**config.mk**
```make
export PLATFORM = asap7
export DESIGN_NAME = debouncer_multi
export DESIGN_NICKNAME = d
export VERILOG_FILES = /design/src/rtl/debouncer_multi.sv
export SDC_FILE = /design/constraint.sdc
export NUM_CORES = 1
export LEC_CHECK = 0
export ABC_CLOCK_PERIOD_IN_PS = 475
export BUFFER_PORTS_ARGS = -buffer_cell BUFx2_ASAP7_75t_R
export CORE_UTILIZATION = 44
export CORNER = TC
export CTS_BUF_LIST = BUFx16f_ASAP7_75t_R
export DETAILED_ROUTE_END_ITERATION = 10
export PLACE_DENSITY_LB_ADDON = 0.05
export RECOVER_POWER = 25
export SLEW_MARGIN = 40
export SYNTH_ARGS = -nofsm -noshare
export SYNTH_HDL_FRONTEND = slang
export SYNTH_SLANG_ARGS = --single-unit
```
**constraint.sdc**
```tcl
# times in ps, capacitances in fF
create_clock -name i_clk -period 475 [get_ports i_clk]
set_input_delay 23.75 -clock i_clk [delete_from_list [all_inputs] [get_ports i_clk]]
set_output_delay 23.75 -clock i_clk [all_outputs]
set_load 2 [all_outputs]
```
**src/rtl/debouncer_multi.sv**
```systemverilog
// Multi-channel input debouncer.
// Each channel synchronises its raw input and filters it either by locking
// out further changes for CLK_WAIT cycles after following an edge (MODE=0),
// or by accepting a change only after it has held for CLK_WAIT+1 samples
// (MODE=1). Level, rise/fall strobes and busy flags are provided per channel.
module debouncer_multi #(
    parameter int CHANNELS    = 4,
    parameter int CLK_WAIT    = 2500000,
    parameter int MODE        = 0,
    parameter int SYNC_STAGES = 2,
    parameter bit INIT_LEVEL  = 1'b0
) (
    input  logic                i_clk,
    input  logic                i_rst_n,
    input  logic [CHANNELS-1:0] i_raw,
    output logic [CHANNELS-1:0] o_level,
    output logic [CHANNELS-1:0] o_rise,
    output logic [CHANNELS-1:0] o_fall,
    output logic                o_any_change,
    output logic [CHANNELS-1:0] o_busy
);

    localparam int              CNT_W    = $clog2(CLK_WAIT + 1);
    localparam logic [CNT_W-1:0] CNT_LAST = CNT_W'(CLK_WAIT - 1);

    typedef enum logic [1:0] {
        IDLE,
        LOCK,
        QUAL
    } state_t;

    logic [CHANNELS-1:0] rise_d;
    logic [CHANNELS-1:0] fall_d;

    for (genvar k = 0; k < CHANNELS; k++) begin : g_ch
        logic [SYNC_STAGES-1:0] sync_q;
        logic                   s;
        state_t                 state_q, state_d;
        logic [CNT_W-1:0]       cnt_q, cnt_d;
        logic                   level_q, level_d;
        logic                   rise_c, fall_c, busy_c;

        assign s = sync_q[SYNC_STAGES-1];

        // Input synchroniser: shift the raw level towards the last stage.
        always_ff @(posedge i_clk) begin
            if (!i_rst_n) begin
                sync_q <= {SYNC_STAGES{INIT_LEVEL}};
            end else begin
                sync_q <= SYNC_STAGES'({sync_q, i_raw[k]});
            end
        end

        // State register: FSM state, hold counter and debounced level.
        always_ff @(posedge i_clk) begin
            if (!i_rst_n) begin
                state_q <= IDLE;
                cnt_q   <= '0;
                level_q <= INIT_LEVEL;
            end else begin
                state_q <= state_d;
                cnt_q   <= cnt_d;
                level_q <= level_d;
            end
        end

        // Next-state logic for both filtering modes.
        always_comb begin
            state_d = state_q;
            cnt_d   = cnt_q;
            level_d = level_q;
            case (state_q)
                IDLE: begin
                    if (s != level_q) begin
                        cnt_d = '0;
                        if (MODE == 0) begin
                            level_d = s;
                            state_d = LOCK;
                        end else begin
                            state_d = QUAL;
                        end
                    end
                end
                LOCK: begin
                    if (cnt_q == CNT_LAST) begin
                        state_d = IDLE;
                        cnt_d   = '0;
                    end else begin
                        cnt_d = cnt_q + CNT_W'(1);
                    end
                end
                QUAL: begin
                    if (s == level_q) begin
                        state_d = IDLE;
                        cnt_d   = '0;
                    end else if (cnt_q == CNT_LAST) begin
                        level_d = s;
                        state_d = IDLE;
                        cnt_d   = '0;
                    end else begin
                        cnt_d = cnt_q + CNT_W'(1);
                    end
                end
                default: begin
                    state_d = IDLE;
                    cnt_d   = '0;
                end
            endcase
        end

        // Output decode: edge of the level about to be registered, busy flag.
        always_comb begin
            rise_c = level_d & ~level_q;
            fall_c = ~level_d & level_q;
            busy_c = (state_q != IDLE);
        end

        assign rise_d[k]  = rise_c;
        assign fall_d[k]  = fall_c;
        assign o_level[k] = level_q;
        assign o_busy[k]  = busy_c;
    end

    // Strobe registers: aligned with the first cycle the new level is visible.
    always_ff @(posedge i_clk) begin
        if (!i_rst_n) begin
            o_rise       <= '0;
            o_fall       <= '0;
            o_any_change <= 1'b0;
        end else begin
            o_rise       <= rise_d;
            o_fall       <= fall_d;
            o_any_change <= |(rise_d | fall_d);
        end
    end

endmodule

```
==> flow_metrics.tcl, run 1 <==
set metrics [dict create \
    drv_cap 0 \
    r2r-end "g_ch[1].cnt_q[7]$_SDFFE_PN0P_" \
    yosysMostFrequentCell "DFFHQNx1" \
    finClkSkew_ps 9.45 \
    cp-end-kind "flip-flop" \
    min_from "i_raw[3]" \
    cts_resized 0 \
    clk_pin_slew_ps 10 \
    yosys_warnings 1 \
    wl_per_cell_um 1.67 \
    track_usage_pct 6.59 \
    yosysTopAreaCell "DFFHQNx1" \
    hold_viol_final 0 \
    rr_worst_depth 6 \
    cts_post_setup_buffers_inserted 0 \
    postSynthCellCount 558 \
    drtAntennaViolNets 0 \
    hold_class "in2reg" \
    clk_latency_ps 63 \
    vias_per_cell 6.59 \
    firstDrtPassIters 3 \
    grt_pass1_wl_um 1960 \
    cts_root_buf "BUFx16f" \
    seq_area_frac_synth_pct 45.1 \
    die_width_um 15.1 \
    drt-total-wl_um 1160 \
    syn_nets 564 \
    ys_async_sr_fraction_pct 0 \
    slew_headroom_pct 53.1 \
    min_to "g_ch[3].sync_q[0]$_SDFF_PN0_" \
    cts_max_path_buffers 2 \
    synth_area_um2 75.6 \
    timing.critical_path.mode_cell "AND4x1" \
    drive_above_1_share_pct 27.7 \
    cp_cell_sequence "AND4x1 -> AND5x1 -> AND4x1 -> NOR2x1 -> AO221x1 -> OA211x2" \
    worst_ep_arrival_time_ps 420 \
    slowest_stage "AO221x1" \
    cp-start-kind "flip-flop" \
    synth.distinct_cells 26 \
    worst_ep_required_time_ps 524 \
    synth_area_leaders "DFFHQNx1 45%, AND3x1 8.1%, XOR2x2 4.9%" \
    dp_hpwl_um 817 \
    p_per_area_nw_per_um2 8810 \
    area_delta_synth_final_pct 12.3 \
    io_pins 23 \
    io_buffers 22 \
    synth_flop_cell "DFFHQNx1" \
    overflow 0 \
    total_power_uw 748 \
    cts_tree "built" \
    via_count 4559 \
    crit_fanout 22 \
    die_area_um2 228 \
    dr.first_iter.drc_count 107 \
    synth_commonest_cells "117 x DFFHQNx1, 70 x AND3x1, 50 x INVx1" \
    drc_errors 0 \
    syn_area_per_cell_um2 0.136 \
    hold_depth 3 \
    ys_ff_latch 117 \
    diodes 0 \
    cts_buffers 17 \
    core_area_um2 169 \
    critPathMaxStageDelay_ps 84 \
    worst_slew_pin_slew_ps 150 \
    synth_top_area_share_pct 45.1 \
    critPathKind "reg2reg" \
    timing.final.crit_share_pct 78.2 \
    gp_congestion 0.527 \
    tns_ps 0 \
    cp-startpoint "g_ch[1].cnt_q[15]$_SDFFE_PN0P_" \
    max_freq_mhz 2690 \
    rows 48 \
    die_y_um 15.1 \
    start_util_pct 44.7 \
    grt_pass1_vias 4396 \
    drv_slew 0 \
    cts_max_level 4 \
    rsz0062_at_grt "no" \
    outcome "finished clean" \
    vdd_drop_max_v 0.00388 \
    p_leak_nw 78.8 \
    r2r_slack_ps 104 \
    fin_crit_ps 371 \
    r2r-start "g_ch[1].cnt_q[15]$_SDFFE_PN0P_" \
    layout.nets 591 \
    setup_viol 0 \
    grt_start_max_net_pins 27 \
    cts_sinks 117 \
]
==> logic make-up (layout without fill, tap and decap cells) <==
kind of cell,Yosys count,after routing,share of synthesized area [%]
DFF,117,117,45.1
AOI/OAI and AO/OA,53,53,8.35
xor gates and xnor gates,33,33,7.00
and+or+nand+nor,284,284,34.6
buffers and inverters,71,109,4.95
==> repair_timing <==
item / 4_1_cts / 5_1_grt
setup endpoints to repair: 0 / 0
hold buffers: 4 / 2
endpoints found under the hold margin: 4 / 2
==> registers in the layout, indices dropped and copies added, names as in the netlist <==
register,flops
g_ch.cnt_q,88
g_ch.level_q,4
g_ch.state_q,8
g_ch.sync_q,8
o_any_change,1
o_fall,4
o_rise,4
==> how the worst max path moves through the flow <==
stage | cells after the start | end | slack, ps
after floorplan | 7 | g_ch[2].cnt_q[18]$_SDFFE_PN0P_ | 131
after global placement | 6 | g_ch[1].cnt_q[7]$_SDFFE_PN0P_ | 113
after detailed placement | 6 | g_ch[0].cnt_q[17]$_SDFFE_PN0P_ | 110
after CTS | 6 | g_ch[0].cnt_q[5]$_SDFFE_PN0P_ | 105
after global routing | 6 | g_ch[1].cnt_q[7]$_SDFFE_PN0P_ | 95
final | 6 | g_ch[1].cnt_q[7]$_SDFFE_PN0P_ | 104
==> metrics by stage <==
stage | utilization [%] | instances | setup slack [ps] | instance area (um2) | hold WS (ps)
finish | 50.2 | 692 | 104 | 85.0 | 1.19
global route | 50.2 | 692 | 94.6 | 85.0 | 0.124
CTS | 50.2 | 690 | 105 | 85.0 | 0.605
detailed placement | 46.4 | 656 | 110 | 78.6 | 47.8
global placement | 46.4 | 656 | 113 | 78.6 | 47.8
floorplan | - | 558 | 131 | 75.6 | 29.8
==> cells in the final DEF (no fill, tap or decap), drive strengths merged, types with 6 or more instances in the layout <==
master,netlist,routed
AND5,8,8
NOR2,18,18
OR3,34,34
OR2,22,22
XOR2,23,23
OA211,10,10
OR4,22,22
AND4,15,15
AO21,6,6
DFFHQN,117,117
AND3,70,70
XNOR2,10,10
AND2,42,42
INV,50,63
OR5,10,10
OAI21,26,26
NAND2,42,42
BUF,21,46
==> cell type report <==
type	count	area (um2)
multi-input combinational	370	37.6
tap	96	2.80
timing repair buffer	29	2.13
clock inverter	13	0.685
clock buffer	17	5.45
fill	844	84.4
sequential	117	34.1
inverter	50	2.19
==> routing by layer <==
| metal | wire length [um] | part of all wire, % | vias to the layer above | global-route usage [%] |
|---|---|---|---|---|
| M7 | 0 | 0 | - | 0 |
| M6 | 0 | 0 | 0 | 0 |
| M5 | 26 | 2.2 | 0 | 1.97 |
| M4 | 65 | 5.6 | 28 | 2.79 |
| M3 | 547 | 47 | 137 | 12.2 |
| M2 | 519 | 45 | 2425 | 15.3 |
| M1 | - | - | 1969 | - |
==> power breakdown <==
part	total (mW)	internal [mW]	switching (mW)	leakage, nW
sequential	0.314	0.306	0.00745	25.7
combinational	0.0534	0.0244	0.0290	43.8
clock	0.381	0.249	0.132	9.23
==> worst max-delay path, delay by kind of cell (launching register included) <==
kind,cells,cell delay (ps)
flops,1,63
compound gates,2,156
simple gates,4,137
(Power assumes the default switching activity.)
==> run 2: changes to the inputs <==
Settings changed: ABC_AREA from default to 1, ABC_CLOCK_PERIOD_IN_PS 475 to 320.
Clock period 475 ps to 320 ps, I/O delays scaled along.
==> run 2 against run 1 <==
Effect of this change:
- cell area grew 24%
- utilization grew 0.14 points
- worst setup slack lost 79 ps
==> flow_metrics.tcl, run 2 <==
set metrics [dict create \
    final_cell_mix "126 x NOR2x1, 117 x DFFHQNx1, 107 x INVx1" \
    top_register "g_ch.cnt_q" \
    hold_slack_ps 12.6 \
    multi_input_area_um2 52.3 \
    cts_root_buf "BUFx16f" \
    seqCellArea_um2 34.1 \
    seq_area_frac_synth_pct 36.3 \
    dr.first_iter.drc_count 70 \
    finClkSkew_ps 6.04 \
    setup_viol 0 \
    synth_area_leaders "DFFHQNx1 36%, NOR2x1 12%, NAND2x1 7.1%" \
    ys_ff_latch 117 \
    hold_class "in2reg" \
    drv_cap 0 \
    wl_per_cell_um 1.54 \
    cts_max_path_buffers 2 \
    yosysTopAreaCell "DFFHQNx1" \
    largest_reg_flops 88 \
    syn_area_per_cell_um2 0.128 \
    synth_area_um2 94.0 \
    overflow 0 \
    yosys_warnings 1 \
    synth_top_area_share_pct 36.3 \
    clk_latency_ps 59 \
    mostFrequentLayoutCell "NOR2x1" \
    io_buffers 22 \
    io_pins 23 \
    synth_flop_cell "DFFHQNx1" \
    ys_async_sr_fraction_pct 0 \
    rows 53 \
    fillers 1059 \
    cts_sinks 117 \
    area_delta_synth_final_pct 11.7 \
    vias_per_cell 6.07 \
    max_freq_mhz 3380 \
    track_usage_pct 6.43 \
    synth.distinct_cells 37 \
    start_util_pct 45.0 \
    tns_ps 0 \
    cp-start-kind "flip-flop" \
    fin_ws_ps 24.4 \
    die_y_um 16.6 \
    r2r_slack_ps 24 \
    firstDrtPassIters 3 \
    slew_headroom_pct 76.8 \
    worst_ep_required_time_ps 363 \
    cts_resized 0 \
    drtAntennaViolNets 0 \
    cts_buffers 17 \
    grt_start_max_net_pins 24 \
    postSynthCellCount 737 \
    drc_errors 0 \
    fin_crit_ps 296 \
    dp_slack_ps 23.0 \
    critPathKind "reg2reg" \
    top_regs "g_ch.cnt_q (88), g_ch.state_q (8), g_ch.sync_q (8)" \
    die_width_um 16.6 \
    dpl_cell_area_um2 97.5 \
    grt_pass1_vias 5448 \
    outcome "finished clean" \
    die_area_um2 276 \
    gp_congestion 0.529 \
    clk_pin_slew_ps 10 \
    syn_nets 743 \
    cts_tree "built" \
    p_per_area_nw_per_um2 11300 \
    cp-end-kind "flip-flop" \
    timing.final.crit_share_pct 92.4 \
    p_leak_nw 93.6 \
    core_area_um2 209 \
    hold_viol_final 0 \
    cts_max_level 4 \
    worst_slew_pin_slew_ps 74.2 \
    yosysMostFrequentCell "NOR2x1" \
    final_area_um2 105 \
    crit_fanout 8 \
    vdd_drop_max_v 0.00590 \
    grt_pass1_wl_um 2370 \
    diodes 0 \
    drt-total-wl_um 1380 \
    rsz0062_at_grt "no" \
    drive_above_1_share_pct 24.3 \
    layout.nets 779 \
    via_count 5410 \
    dp_hpwl_um 1030 \
    synth_commonest_cells "126 x NOR2x1, 117 x DFFHQNx1, 104 x INVx1" \
    drv_slew 0 \
    worst_ep_arrival_time_ps 339 \
]
==> run 2: cell types whose count changed after synthesis, sizes merged, moves of 10 or more <==
cell / before / now
OR3: 34 / 7
OR5: 10 / 0
AOI21: 3 / 38
OR2: 22 / 1
NOR3: 0 / 15
NAND2: 42 / 83
OR4: 22 / 5
NOR2: 18 / 138
NAND3: 1 / 16
AND3: 70 / 22
AO21: 6 / 20
XOR2: 23 / 35
INV: 50 / 110
==> run 2: stage by stage <==
step	power [mW]	instances	util, %
floorplan	0.560	737	-
global placement	0.573	851	46.8
detailed placement	0.573	851	46.8
CTS	1.20	892	50.4
global route	1.22	892	50.3
finish	1.19	892	50.3
==> run 2: critical path, cell delays in order, from the launching register on <==
cell and delay (ps):
DFFHQNx1 63, NOR2x1 32, NAND3x1 27, NOR2x1 21, NAND2x1 21, NOR2x2 25
NAND2x1 26, NOR2x1 23, AND2x2 30, NOR3x1 10
==> run 2: cell families after synthesis <==
logic type | count (synthesis) | share of synthesized area [%]
DFF | 117 | 36.3
xor gates and xnor gates | 49 | 8.41
AOI/OAI and AO/OA | 95 | 11.6
buffers and inverters | 137 | 7.94
and+or+nand+nor | 339 | 35.8
==> run 2: routing by layer <==
metal	GRT usage [%]	up-vias	routed length, um
M6	0	0	0
M7	0	-	0
M1	-	2359	-
M3	12.5	115	649
M4	2.18	23	66
M2	15.2	2913	638
M5	1.50	0	23
==> run 2: area by class of cell <==
cell class | instances | share of cell area (%)
multi-input combinational | 483 | 49.9
sequential | 117 | 32.5
clock buffer | 19 | 5.81
tap | 106 | 2.95
inverter | 110 | 4.67
timing repair buffer | 44 | 3.47
clock inverter | 13 | 0.736
==> run 2: path summary, 6_finish.rpt <==
kind                                               startpoint                        endpoint  cells after the start
worst max-delay path            g_ch[0].cnt_q[0]$_SDFFE_PN0P_  g_ch[0].cnt_q[11]$_SDFFE_PN0P_                      9
worst min-delay path                                 i_raw[0]    g_ch[0].sync_q[0]$_SDFF_PN0_                      4
worst max register to register  g_ch[0].cnt_q[0]$_SDFFE_PN0P_  g_ch[0].cnt_q[11]$_SDFFE_PN0P_                      9
worst min register to register   g_ch[1].sync_q[0]$_SDFF_PN0_    g_ch[1].sync_q[1]$_SDFF_PN0_                      1
==> run 2: what timing repair did <==
action	4_1_cts	5_1_grt
setup endpoints to repair	0	0
setup buffers	0	0
hold buffers	9	0
endpoints found under the hold margin	6	0
==> run 2: report_power, final <==
group / total [mW] / switching (mW) / internal (mW)
registers: 0.462 / 0.00933 / 0.452
logic: 0.101 / 0.0624 / 0.0388
clock network: 0.626 / 0.212 / 0.414
total: 1.19 / 0.284 / 0.905
==> run 3: changes to the inputs <==
Settings changed: GPL_TIMING_DRIVEN from default to 0.
==> run 3 against run 2 <==
Effect of this change:
- first-iteration DRC count is 1.4% higher
- die area stayed put
- worst setup slack worse by 7.4 ps
- worst hold slack worse by 3.6 ps
- non-clock buffer count is 13 higher
- total power is 4.4% lower
- clock power is 8.9% lower
- sequential cell count stayed put
==> flow_metrics.tcl, run 3 (synthesis results as in run 2) <==
set metrics [dict create \
    outcome "finished clean" \
    mostFrequentLayoutCell "NOR2x1" \
    p_sw_share_pct 24.1 \
    core_area_um2 209 \
    die_width_um 16.6 \
    cts_tree "built" \
    drive_above_1_share_pct 25.0 \
    final_cell_mix "126 x NOR2x1, 117 x DFFHQNx1, 109 x INVx1" \
    r2r_slack_ps 17 \
    crit_fanout 10 \
    rr_worst_depth 10 \
    die_area_um2 276 \
    timing.final.crit_share_pct 94.7 \
    worst_slew_pin_slew_ps 65.1 \
    grt_pass1_vias 5506 \
    grt_pass1_wl_um 2440 \
    dp_hpwl_um 1090 \
    area_delta_synth_final_pct 12.0 \
    slew_headroom_pct 79.7 \
    track_usage_pct 6.61 \
    cts_buffers 17 \
    hold_class "in2reg" \
    comb_power_share_pct 9.2 \
    drc_errors 0 \
    grt_start_max_net_pins 17 \
    top_regs "g_ch.cnt_q (88), g_ch.state_q (8), g_ch.sync_q (8)" \
    cts_root_buf "BUFx16f" \
    fin_crit_ps 303 \
    wl_per_cell_um 1.58 \
    top_register "g_ch.cnt_q" \
    vias_per_cell 6.15 \
    worst_ep_required_time_ps 361 \
    switching_power_uw 274 \
    setup_viol 0 \
    cp-end-kind "flip-flop" \
    overflow 0 \
    start_util_pct 45.0 \
    max_freq_mhz 3300 \
    largest_reg_flops 88 \
    tns_ps 0 \
    io_buffers 22 \
    drtAntennaViolNets 0 \
    hold_depth 4 \
    final_area_um2 105 \
    p_per_area_nw_per_um2 10800 \
    io_pins 23 \
    dr.first_iter.drc_count 71 \
    clk_pin_slew_ps 10 \
    gp_congestion 0.534 \
    cts_post_setup_buffers_inserted 0 \
    vdd_drop_max_v 0.00514 \
    drt-total-wl_um 1420 \
    p_seq_share_pct 40.7 \
    drv_slew 0 \
    die_y_um 16.6 \
    hold_viol_final 0 \
    rows 53 \
    fillers 1109 \
    clk_latency_ps 59 \
    cp-start-kind "flip-flop" \
    cts_max_path_buffers 2 \
    cts_sinks 117 \
    layout.nets 792 \
    cts_max_level 4 \
    dpl_cell_area_um2 98.7 \
    critPathKind "reg2reg" \
    diodes 0 \
    firstDrtPassIters 2 \
    via_count 5547 \
    finClkSkew_ps 6.11 \
    worst_ep_arrival_time_ps 345 \
    clkPwrFrac_pct 50.1 \
    drv_cap 0 \
    p_leak_nw 94.4 \
    power.internal_uw 863 \
    rsz0062_at_grt "no" \
]
[run 3: cell types whose count changed in the layout (fill, tap and decap cells not counted), sizes merged]
cell  delta
BUF     +11
INV      -1
[run 3: critical path, cell delays in order, from the launching register on]
cell	delay [ps]
DFFHQNx1	62
INVx1	20
NAND2x1	16
NOR2x1	17
NAND2x1	15
NOR2x1	17
AOI21x1	25
AND3x1	37
OAI21x1	26
BUFx6f	34
NOR3x1	13
[run 3: worst paths after layout]
check | from | endpoint
setup / recovery | g_ch[2].cnt_q[10]$_SDFFE_PN0P_ | g_ch[2].cnt_q[18]$_SDFFE_PN0P_
setup reg to reg | g_ch[2].cnt_q[10]$_SDFFE_PN0P_ | g_ch[2].cnt_q[18]$_SDFFE_PN0P_
hold reg to reg | g_ch[0].sync_q[0]$_SDFF_PN0_ | g_ch[0].sync_q[1]$_SDFF_PN0_
hold / removal | i_rst_n | g_ch[0].cnt_q[8]$_SDFFE_PN0P_
[run 3: timing repair]
item / in CTS / in global routing
hold buffers: 8 / 0
endpoints found under the hold margin: 4 / 0
gates resized for setup: 0 / 0
[run 3: metrics by stage]
stage	power, mW	hold slack (ps)	util (%)	cells	worst slack, ps
2_1_floorplan	0.560	22.0	-	737	39.9
3_3_place_gp	0.576	40.4	47.3	865	20.6
3_5_place_dp	0.577	39.6	47.3	865	16.5
4_1_cts	1.15	6.94	50.5	902	16.1
5_1_grt	1.17	11.0	50.5	902	2.68
6_report	1.14	9.04	50.5	902	17.0
[run 3: layout make-up]
type,instances,area [um2],share of cell area [%]
multi-input combinational,483,52.3,49.7
clock buffer,17,5.45,5.18
tap,106,3.09,2.94
inverter,110,4.90,4.65
timing repair buffer,30,2.19,2.08
sequential,117,34.1,32.4
clock inverter,12,0.656,0.623
buffer,27,2.54,2.41
[run 3: power groups by stage]
stage / logic (mW) / registers [mW] / clock network [mW]
6_report: 0.105 / 0.462 / 0.570
5_1_grt: 0.111 / 0.462 / 0.593
4_1_cts: 0.107 / 0.463 / 0.576
3_5_place_dp: 0.105 / 0.473 / 0
3_3_place_gp: 0.104 / 0.472 / 0
2_1_floorplan: 0.0883 / 0.471 / 0
[run 3: layer usage]
layer	share of wire (%)	vias to the layer above	wire length, um	GRT usage (%)
M2	46	3023	652	15.9
M3	48	123	687	12.6
M7	0	-	0	0
M1	-	2381	-	-
M5	1.6	0	23	1.78
M6	0	0	0	0
M4	4.1	20	59	1.97
